`config.mk`:
```
export PLATFORM = asap7
export DESIGN_NAME = serial_byte_loader8bit_flat
export DESIGN_NICKNAME = d
export VERILOG_FILES = /design/src/rtl/serial_byte_loader8bit_pkg.sv /design/src/rtl/serial_byte_loader8bit_if.sv /design/src/rtl/serial_byte_loader8bit_sync2_neg.sv /design/src/rtl/serial_byte_loader8bit.sv /design/src/flat_wrapper.sv
export VERILOG_INCLUDE_DIRS = /design/src /design/src/rtl
export SDC_FILE = /design/constraint.sdc
export NUM_CORES = 1
export LEC_CHECK = 0
export ABC_AREA = 1
export BUFFER_PORTS_ARGS = -buffer_cell BUFx2_ASAP7_75t_R
export CAP_MARGIN = 5
export CORE_MARGIN = 2
export CORE_UTILIZATION = 61
export CORNER = TC
export DETAILED_ROUTE_END_ITERATION = 8
export PLACE_DENSITY = 0.84
export SLEW_MARGIN = 20
export SYNTH_ARGS = -nofsm -noshare
export SYNTH_HDL_FRONTEND = slang
export SYNTH_SLANG_ARGS = --single-unit
export TNS_END_PERCENT = 100
```
`constraint.sdc`:
```
# times in ps, capacitances in fF
create_clock -name Clk -period 735 [get_ports Clk]
set_clock_uncertainty 10 [all_clocks]
set_input_delay 36.75 -clock Clk [delete_from_list [all_inputs] [get_ports Clk]]
set_output_delay 36.75 -clock Clk [all_outputs]
set_load 1 [all_outputs]
```
`src/rtl/serial_byte_loader8bit_defs.vh`:
```
// rtl/serial_byte_loader8bit_defs.vh - shared state encoding, default bit period and counter width
`ifndef SERIAL_BYTE_LOADER8BIT_DEFS_VH
`define SERIAL_BYTE_LOADER8BIT_DEFS_VH

`define SBL8_ST_IDLE   3'd0
`define SBL8_ST_START  3'd1
`define SBL8_ST_DATA   3'd2
`define SBL8_ST_STOP   3'd3
`define SBL8_ST_LOAD   3'd4
`define SBL8_ST_ERR    3'd5
`define SBL8_ST_BREAK  3'd6

`define SBL8_CLKS_PER_BIT 16
`define SBL8_CNT_W        8

`endif

```
`src/rtl/serial_byte_loader8bit_pkg.sv`:
```
// rtl/serial_byte_loader8bit_pkg.sv - state type, widths and counter helpers for the serial byte loader
package serial_byte_loader8bit_pkg;

`include "serial_byte_loader8bit_defs.vh"

  localparam int CNT_W                = `SBL8_CNT_W;
  localparam int BITN_W               = 3;
  localparam int CLKS_PER_BIT_DEFAULT = `SBL8_CLKS_PER_BIT;

  typedef enum logic [2:0] {
    ST_IDLE  = `SBL8_ST_IDLE,
    ST_START = `SBL8_ST_START,
    ST_DATA  = `SBL8_ST_DATA,
    ST_STOP  = `SBL8_ST_STOP,
    ST_LOAD  = `SBL8_ST_LOAD,
    ST_ERR   = `SBL8_ST_ERR,
    ST_BREAK = `SBL8_ST_BREAK
  } state_t;

  // Terminal value of a counter that must span 'clks' cycles starting from 0.
  function automatic logic [CNT_W-1:0] cnt_last(input int clks);
    return CNT_W'(clks - 1);
  endfunction

endpackage

```
`src/rtl/serial_byte_loader8bit_if.sv`:
```
// rtl/serial_byte_loader8bit_if.sv - serial line in, register-load bus out
interface serial_byte_loader8bit_if;

  logic       RxD;
  logic [7:0] Data;
  logic       Enbar;
  logic       FrameErr;
  logic       Busy;

  // The loader samples the line and drives the register-side signals.
  modport master (
    input  RxD,
    output Data,
    output Enbar,
    output FrameErr,
    output Busy
  );

  // Line driver and downstream register side.
  modport slave (
    output RxD,
    input  Data,
    input  Enbar,
    input  FrameErr,
    input  Busy
  );

endinterface

```
`src/rtl/serial_byte_loader8bit_sync2_neg.sv`:
```
// rtl/serial_byte_loader8bit_sync2_neg.sv - two-flop falling-edge synchronizer, presets to 1 on reset
module sync2_neg (
  input  logic clk,
  input  logic rst,
  input  logic d,
  output logic q
);

  logic meta;

  // Two-stage capture on the falling edge; reset presets both stages to the idle-high level.
  always_ff @(negedge clk) begin
    if (rst) begin
      meta <= 1'b1;
      q    <= 1'b1;
    end else begin
      meta <= d;
      q    <= meta;
    end
  end

endmodule

```
`src/rtl/serial_byte_loader8bit.sv`:
```
// rtl/serial_byte_loader8bit.sv - async serial receiver that loads good bytes into an 8-bit register
`include "serial_byte_loader8bit_defs.vh"

module serial_byte_loader8bit
  import serial_byte_loader8bit_pkg::*;
#(
  parameter int CLKS_PER_BIT = `SBL8_CLKS_PER_BIT
) (
  input  logic                            Clk,
  input  logic                            Rst,
  serial_byte_loader8bit_if.master        bus
);

  // Start bit is re-checked at its midpoint; every later bit is sampled one full period on.
  localparam logic [CNT_W-1:0] HALF_LAST = cnt_last(CLKS_PER_BIT / 2);
  localparam logic [CNT_W-1:0] FULL_LAST = cnt_last(CLKS_PER_BIT);

  logic              rx_s;

  state_t            state_q, state_d;
  logic [CNT_W-1:0]  cnt_q, cnt_d;
  logic [BITN_W-1:0] bitn_q, bitn_d;
  logic [7:0]        shreg_q, shreg_d;
  logic [7:0]        data_q, data_d;
  logic              enbar_q, enbar_d;
  logic              ferr_q, ferr_d;

  sync2_neg u_sync (
    .clk (Clk),
    .rst (Rst),
    .d   (bus.RxD),
    .q   (rx_s)
  );

  // State, counters, assembly register and registered outputs; reset overrides every transition.
  always_ff @(negedge Clk) begin
    if (Rst) begin
      state_q <= ST_IDLE;
      cnt_q   <= '0;
      bitn_q  <= '0;
      shreg_q <= '0;
      data_q  <= 8'h00;
      enbar_q <= 1'b1;
      ferr_q  <= 1'b0;
    end else begin
      state_q <= state_d;
      cnt_q   <= cnt_d;
      bitn_q  <= bitn_d;
      shreg_q <= shreg_d;
      data_q  <= data_d;
      enbar_q <= enbar_d;
      ferr_q  <= ferr_d;
    end
  end

  // Next-state and next-output decode; strobes are set on the transition into LOAD/ERR so they
  // are registered and last exactly the one cycle spent in that state.
  always_comb begin
    state_d = state_q;
    cnt_d   = cnt_q;
    bitn_d  = bitn_q;
    shreg_d = shreg_q;
    data_d  = data_q;
    enbar_d = 1'b1;
    ferr_d  = 1'b0;

    case (state_q)
      ST_IDLE: begin
        if (!rx_s) begin
          state_d = ST_START;
          cnt_d   = '0;
        end
      end

      ST_START: begin
        if (cnt_q == HALF_LAST) begin
          cnt_d = '0;
          if (!rx_s) begin
            state_d = ST_DATA;
            bitn_d  = '0;
          end else begin
            // Line went back high before mid-start: treat as noise.
            state_d = ST_IDLE;
          end
        end else begin
          cnt_d = cnt_q + 1'b1;
        end
      end

      ST_DATA: begin
        if (cnt_q == FULL_LAST) begin
          shreg_d[bitn_q] = rx_s;
          cnt_d           = '0;
          bitn_d          = bitn_q + 1'b1;
          if (bitn_q == 3'd7) begin
            state_d = ST_STOP;
          end
        end else begin
          cnt_d = cnt_q + 1'b1;
        end
      end

      ST_STOP: begin
        if (cnt_q == FULL_LAST) begin
          cnt_d = '0;
          if (rx_s) begin
            state_d = ST_LOAD;
            data_d  = shreg_q;
            enbar_d = 1'b0;
          end else begin
            state_d = ST_ERR;
            ferr_d  = 1'b1;
          end
        end else begin
          cnt_d = cnt_q + 1'b1;
        end
      end

      // Single strobe cycle; IDLE is re-entered immediately so a back-to-back start is caught.
      ST_LOAD: begin
        state_d = ST_IDLE;
      end

      ST_ERR: begin
        state_d = ST_BREAK;
      end

      // Hold off until the line is released so a held-low break never decodes as frames.
      ST_BREAK: begin
        if (rx_s) begin
          state_d = ST_IDLE;
        end
      end

      default: begin
        state_d = ST_IDLE;
      end
    endcase
  end

  assign bus.Data     = data_q;
  assign bus.Enbar    = enbar_q;
  assign bus.FrameErr = ferr_q;
  assign bus.Busy     = (state_q != ST_IDLE);

endmodule

```
`src/flat_wrapper.sv`:
```
// flat-port wrapper written by rule: the top's interface ports become plain ports
module serial_byte_loader8bit_flat import serial_byte_loader8bit_pkg::*;
#(
  parameter int CLKS_PER_BIT = `SBL8_CLKS_PER_BIT
)
  (Clk, Rst, bus_RxD, bus_Data, bus_Enbar, bus_FrameErr, bus_Busy);
  serial_byte_loader8bit_if bus_i ();
  input  logic Clk;
  input  logic Rst;
  input wire logic [$bits(bus_i.RxD)-1:0] bus_RxD;
  output wire logic [$bits(bus_i.Data)-1:0] bus_Data;
  output wire logic [$bits(bus_i.Enbar)-1:0] bus_Enbar;
  output wire logic [$bits(bus_i.FrameErr)-1:0] bus_FrameErr;
  output wire logic [$bits(bus_i.Busy)-1:0] bus_Busy;
  assign bus_i.RxD = bus_RxD;
  assign bus_Data = bus_i.Data;
  assign bus_Enbar = bus_i.Enbar;
  assign bus_FrameErr = bus_i.FrameErr;
  assign bus_Busy = bus_i.Busy;
  serial_byte_loader8bit #(.CLKS_PER_BIT(CLKS_PER_BIT)) u_core (.Clk(Clk), .Rst(Rst), .bus(bus_i));
endmodule
```
==> metrics.cfg, run 1 <==
[final_layout]
fin_nets=252
area_growth_pct=6.63
layout_common_cells=34 x DFFLQNx1, 31 x INVx1, 27 x NOR2x1
drive_above_1_share_pct=22.0
diodes=0
final_common_cell=DFFLQNx1
fin_cells=300
fill_cells=259

[global_route]
grt.overflow.total=0
grt_max_degree=25
grt_pass1_wl_um=729
gr-usage-all-layers_pct=4.48
grt_pass1_vias=1632

[worst_setup_path]
startpoint_type=flip-flop
rr_startpoint=u_core.u_sync.q
cp.arrival_ps=600
crit_slowest_cell=DFFLQNx1
cpPeakStageDelay_ps=101
crit_buf_inv=1
startpoint=u_core.state_q[2]
crit_chain=AND2x2 -> NAND2x1 -> BUFx2
cp_top_family=flip-flops
worst-path-max-fanout=8
cp-end-kind=output port
worstSetupPathType=reg2out
crit_required_ps=688

[power_and_ir_drop]
powerDensity_nw_per_um2=3620
total_power_mw=0.114
ir_drop_v=0.000917
p_leak_nw=28.5

[floorplan]
io_pins=14
start_util_pct=63.7
die_h_um=11.0
dieArea_um2=120
rows=25
die_x_um=11.0
core_um2=46.3

[cts]
cts_setup_buffers=0
cts_root_buf=BUFx2
clk_pin_slew_ps=25
clockBufferDepth=2
cts_hold_buf=0
clk_latency_ps=52
cts_tree=done
cts.sinks=34
cts_made_buffers=5
cts_resized=0
h-tree-depth=2

[drt]
initialDrtViolationCount=37
vias=1794
drc=0
vias_per_cell=5.98
wl_um=419
drt_pass1_iterations=3
antenna_left=0
wl_per_cell_um=1.40

[synth]
synth_top_area_cell=DFFLQNx1
synth_seq_cells=34
synth_cell_types=29
synth.area.top_cells=DFFLQNx1 34%, AOI21x1 8.3%, NOR2x1 8.0%
syn_avg_cell_area_um2=0.123
yosysSeqAreaShare_pct=33.6
synth_fp_nets=243
netlist_instances=240
synth.yosys.warnings=1
synth_top_cell_area_share_pct=33.6
syn_area_um2=29.5

[flow_run]
maxCapViolCount=0

[min_path]
worstHoldStart=u_core.u_sync.meta
min_path_type=reg2reg

[placed_design]
post-dp-hpwl_um=322
dp.cells=292
io_buffers=13
gp_congestion=0.540

[sta]
maxSlewHeadroom_pct=59.0
final_max_slew_viol_count=0
setup_viol=0
worstMarginPinSlew_ps=131
rsz0062_at_grt=false
hold_violations=0
fin_setup_tns_ps=0

[outcome]
status=finished, final reports clean

[power breakdown]
group | internal (mW) | total [mW] | switching (mW)
logic | 0.00734 | 0.0215 | 0.0141
clock network | 0.0164 | 0.0343 | 0.0179
registers | 0.0559 | 0.0580 | 0.00211
total | 0.0796 | 0.114 | 0.0341
[flip-flops by register name, summed over array words and instances, names as in the netlist, 3 cells and up]
name	flops
u_core.shreg_q	8
u_core.bus.Data	8
u_core.state_q	3
u_core.bitn_q	3
u_core.cnt_q	8
[cell usage after synthesis, drive strengths merged]
cell type / n
AND2: 5
AND3: 11
AND4: 1
AO21: 21
AOI21: 21
AOI211: 1
BUF: 11
DFFLQN: 34
INV: 36
NAND2: 29
NAND3: 7
NOR2: 35
OAI21: 12
OR2: 1
OR3: 10
OR4: 2
XNOR2: 2
XOR2: 1
[cell type report]
cell class | instances | area (µm²) | area share, %
clock buffers | 8 | 0.758 | 2.41
inverters | 36 | 1.69 | 5.38
multi-input cells | 159 | 16.7 | 53.0
flip-flops and latches | 34 | 9.91 | 31.6
well taps | 50 | 1.46 | 4.64
repair buffers | 13 | 0.948 | 3.02
[kinds of logic (layout without fill, tap and decap cells)]
kind of cell	after synthesis	in the layout	synth area share, %
DFF	34	34	33.6
xor gates and xnor gates	3	3	1.63
AOI/OAI and AO/OA	55	55	20.1
and+or+nand+nor	101	101	34.8
buffers and inverters	47	57	9.85
[stage by stage]
stage          utilization (%)  hold slack (ps)  area, µm²  setup slack [ps]
6_report                  67.9             47.5       31.4              88.3
5_1_grt                   67.9             50.0       31.4              80.4
2_1_floorplan                -             46.4       29.5               199
3_3_place_gp              66.2             48.1       30.7               151
4_1_cts                   67.9             48.7       31.4              87.7
3_5_place_dp              66.2             49.1       30.7               149
[metal layers]
layer	vias up	GRT usage [%]	wire [µm]
M4	13	1.62	33
M6	0	0	0
M1	780	-	-
M3	64	8.23	187
M5	0	1.53	9
M2	937	10.4	189
M7	-	0	0
[worst register-to-register path, stage by stage (launching register included)]
cell and delay (ps):
DFFLQNx1 101, INVx1 90, NAND2x1 30, NOR2x1 17, NOR2x1 15, NAND2x1 13, NOR2x1 24, NAND3x1 21
AOI21x1 13
[worst paths after layout]
check             cells past startpoint                 to  slack, ps
setup / recovery                      3           bus_Busy         88
hold / removal                        1    u_core.u_sync.q         47
hold reg to reg                       1    u_core.u_sync.q         47
setup reg to reg                      8  u_core.state_q[2]        384
No activity file was read; power rests on OpenSTA's default activity.
==> inputs of run 2 (changes only) <==
Settings changed: ABC_AREA 1 to not set.
==> metrics.cfg, run 2 <==
[global_route]
grt_pass1_wl_um=713
gr-usage-all-layers_pct=4.95
grt_max_degree=25
grt.overflow.total=0
grt_pass1_vias=1559

[worst_setup_path]
r2r_slack_ps=381
worstSetupPathType=reg2out
cpPeakStageDelay_ps=96
cp-end-kind=output port
startpoint=u_core.state_q[2]
ff2ff_path_depth=5
endpoint=bus_Busy
startpoint_type=flip-flop
crit_slowest_cell=DFFLQNx1
cp.arrival_ps=594
crit_chain=AND3x1 -> INVx1 -> BUFx2
worst-path-max-fanout=11
r2r_end=u_core.bus.Data[2]
crit_required_ps=688
rr_startpoint=u_core.state_q[1]

[cts]
cts.sinks=34
cts_resized=0
h-tree-depth=2
cts_root_buf=BUFx2
clockBufferDepth=2
cts_tree=done
cts_setup_buffers=0
cts_made_buffers=5
cts_hold_buf=0
clk_pin_slew_ps=30
clk_latency_ps=54

[final_layout]
fin_nets=206
final_common_cell=DFFLQNx1
diodes=0
drive_above_1_share_pct=27.0
area_growth_pct=9.07
layout_common_cells=34 x DFFLQNx1, 25 x NAND2x1, 22 x INVx1

[synth]
synth.yosys.warnings=1
syn_avg_cell_area_um2=0.130
post-synth-top-count-cell=DFFLQNx1
netlist_instances=195
yosysSeqAreaShare_pct=39.0
synth.area.top_cells=DFFLQNx1 39%, NAND2x1 8.6%, OA211x2 6.4%
synth_top_area_cell=DFFLQNx1
synth_top_cell_area_share_pct=39.0
synthTopCellsByCount=34 x DFFLQNx1, 25 x NAND2x1, 22 x INVx1, 14 x OA211x2, 14 x OR3x1
synth_cell_types=33
synth_fp_nets=198
synth_seq_cells=34
synthArstFlopShare_pct=0
syn_area_um2=25.4
ys.flop_type=DFFLQNx1

[flow_run]
maxCapViolCount=0

[drt]
drt_pass1_iterations=3
vias=1709
wl_um=425
antenna_left=0
wl_per_cell_um=1.70
initialDrtViolationCount=49
vias_per_cell=6.84
drc=0

[min_path]
min_path_type=reg2reg

[power_and_ir_drop]
powerDensity_nw_per_um2=5850
total_power_mw=0.162
p_leak_nw=25.4
ir_drop_v=0.00222

[sta]
final_max_slew_viol_count=0
setup_viol=0
maxSlewHeadroom_pct=53.0
fin_setup_tns_ps=0
hold_violations=0
worstMarginPinSlew_ps=150
rsz0062_at_grt=false

[floorplan]
die_h_um=10.5
start_util_pct=64.2
core_um2=39.6
die_x_um=10.5
dieArea_um2=109
io_pins=14
rows=23

[placed_design]
post-dp-hpwl_um=319
gp_congestion=0.509
io_buffers=13

[outcome]
status=finished, final reports clean

[run 2: layer usage]
layer	vias to the layer above	routed length, µm	global-route usage, %
M4	17	35	2.08
M1	687	-	-
M2	907	160	10.9
M3	98	220	9.61
M5	0	10	1.50
M7	-	0	0
M6	0	0	0
[run 2: per-stage QoR]
stage / cell area (µm²) / utilization [%] / cells / setup slack [ps] / hold WS, ps
after global placement: 26.4 / 66.7 / 242 / 145 / 47.1
after detailed placement: 26.4 / 66.7 / 242 / 138 / 47.5
final: 27.7 / 70.0 / 250 / 93.9 / 45.2
after floorplan: 25.4 / - / 195 / 190 / 46.6
after global routing: 27.7 / 70.0 / 250 / 83.5 / 47.2
after CTS: 27.7 / 70.0 / 250 / 93.2 / 45.3
[run 2: layout make-up]
class	instances	area (µm²)
fillers	194	11.9
clock buffers	7	1.24
multi-input cells	127	13.2
well taps	46	1.34
flip-flops and latches	34	9.91
inverters	22	0.962
repair buffers	13	0.948
clock inverters	1	0.0729
[run 2: cell families (layout without fill, tap and decap cells)]
kind of cell              after synthesis  count (layout)  synth area share [%]
and+or+nand+nor                        83              83                  32.1
AOI/OAI and AO/OA                      41              41                  18.1
xor gates and xnor gates                3               3                  1.89
DFF                                    34              34                  39.0
buffers and inverters                  34              43                  8.90
[run 2: how the worst min path moves through the flow]
stage                            start               to  slack [ps]  depth (start not counted)
floorplan           u_core.u_sync.meta  u_core.u_sync.q          47                          1
global placement    u_core.u_sync.meta  u_core.u_sync.q          47                          1
detailed placement  u_core.u_sync.meta  u_core.u_sync.q          47                          1
CTS                 u_core.u_sync.meta  u_core.u_sync.q          45                          1
global route        u_core.u_sync.meta  u_core.u_sync.q          47                          1
finish              u_core.u_sync.meta  u_core.u_sync.q          45                          1
[run 2: power by group]
group | switching, mW | internal (mW)
clock network | 0.0206 | 0.0344
registers | 0.00695 | 0.0585
logic | 0.0239 | 0.0178
[run 2: critical path, delay by kind of cell (launching register included)]
kind	cells	cell delay, ps
buffers and inverters	2	31
flip-flops	1	96
AND/OR/NAND/NOR	1	45
==> inputs of run 3 (changes only) <==
Settings changed: MAX_ROUTING_LAYER set to M5.
==> metrics.cfg, run 3 (synthesis results as in run 2) <==
[global_route]
grt.overflow.total=0
gr-usage-m2_pct=10.5
grt.busiest_layer=M2
grt_pass1_vias=1534
grt_max_degree=25
grt_pass1_wl_um=709
gr-usage-all-layers_pct=6.50
m4_usage_pct=1.97
gr-usage-m3_pct=9.84

[cts]
cts_resized=0
cts.sinks=34
clk_latency_ps=54
cts_root_buf=BUFx2
clk_pin_slew_ps=29
h-tree-depth=2
cts_hold_buf=0
cts_setup_buffers=0
cts_tree=done
cts_made_buffers=5
clockBufferDepth=2

[drt]
wl_um=424
drt_pass1_iterations=3
antenna_left=0
wl_per_cell_um=1.70
vias=1708
vias_per_cell=6.83
drc=0
initialDrtViolationCount=101

[worst_setup_path]
cp-end-kind=output port
cpPeakStageDelay_ps=98
crit_required_ps=688
crit_buf_inv=2
startpoint_type=flip-flop
cp.arrival_ps=597
crit_slowest_cell=DFFLQNx1
worstSetupPathType=reg2out
worst-path-max-fanout=11
crit_chain=AND3x1 -> INVx1 -> BUFx2
cp_top_family=flip-flops

[placed_design]
io_buffers=13
post-dp-hpwl_um=326
gp_congestion=0.562

[power_and_ir_drop]
ir_drop_v=0.00181
total_power_mw=0.155
p_leak_nw=25.0
powerDensity_nw_per_um2=5630

[floorplan]
io_pins=14
start_util_pct=64.2
die_h_um=10.5
rows=23
die_x_um=10.5
core_um2=39.6
dieArea_um2=109

[sta]
final_max_slew_viol_count=0
fin_setup_tns_ps=0
worstMarginPinSlew_ps=149
hold_violations=0
maxSlewHeadroom_pct=53.3
rsz0062_at_grt=false
setup_viol=0

[final_layout]
drive_above_1_share_pct=27.0
layout_common_cells=34 x DFFLQNx1, 25 x NAND2x1, 22 x INVx1
fin_nets=206
multi_input_area_um2=13.2
final_common_cell=DFFLQNx1
regArea_um2=9.91
diodes=0
area_growth_pct=8.33
fill_cells=190

[flow_run]
maxCapViolCount=0

[min_path]
min_path_type=reg2reg

[outcome]
status=finished, final reports clean

-- run 3: changes by cell type in the layout (fill, tap and decap cells not counted) --
cell | before | now
BUFx10 | 0 | 1
BUFx24 | 2 | 1
BUFx4f | 0 | 1
INVx3 | 1 | 0
-- run 3: area by class of cell --
type	count	area share, %
multi-input combinational	127	48.1
sequential	34	36.0
tap	46	4.88
clock buffer	8	4.08
inverter	22	3.50
timing repair buffer	13	3.44
-- run 3: path summary, 6_finish.rpt --
kind	slack, ps	from	cells after the start	endpoint
setup reg to reg	384	u_core.state_q[1]	5	u_core.bus.Data[1]
setup / recovery	91	u_core.state_q[2]	3	bus_Busy
hold reg to reg	43	u_core.u_sync.meta	1	u_core.u_sync.q
hold / removal	43	u_core.u_sync.meta	1	u_core.u_sync.q
-- run 3: metrics by stage --
stage	area [µm²]	utilization (%)	setup slack [ps]	cells	hold slack [ps]
final	27.5	69.5	91.4	250	43.3
after global routing	27.5	69.5	84.2	250	44.0
after CTS	27.5	69.5	92.5	250	42.6
after detailed placement	26.4	66.7	140	242	48.4
after global placement	26.4	66.7	145	242	47.1
after floorplan	25.4	-	190	195	46.6
-- run 3: power by group --
part / leakage, nW / internal [mW] / total (mW) / switching, mW
Combinational: 16.1 / 0.0178 / 0.0411 / 0.0233
Sequential: 7.45 / 0.0585 / 0.0654 / 0.00685
Clock: 1.50 / 0.0285 / 0.0483 / 0.0198
-- run 3: worst register-to-register path, delay by kind of cell (launching register included) --
family | cells | stage delay [ps]
compound gates | 1 | 40
buf+inv | 1 | 48
flops | 1 | 99
simple gates | 3 | 140
-- run 3: per-layer routing --
layer	up-vias	routed length (µm)
M7	-	0
M6	0	0
M5	0	12
M4	16	40
M3	104	211
M2	901	160
M1	687	-
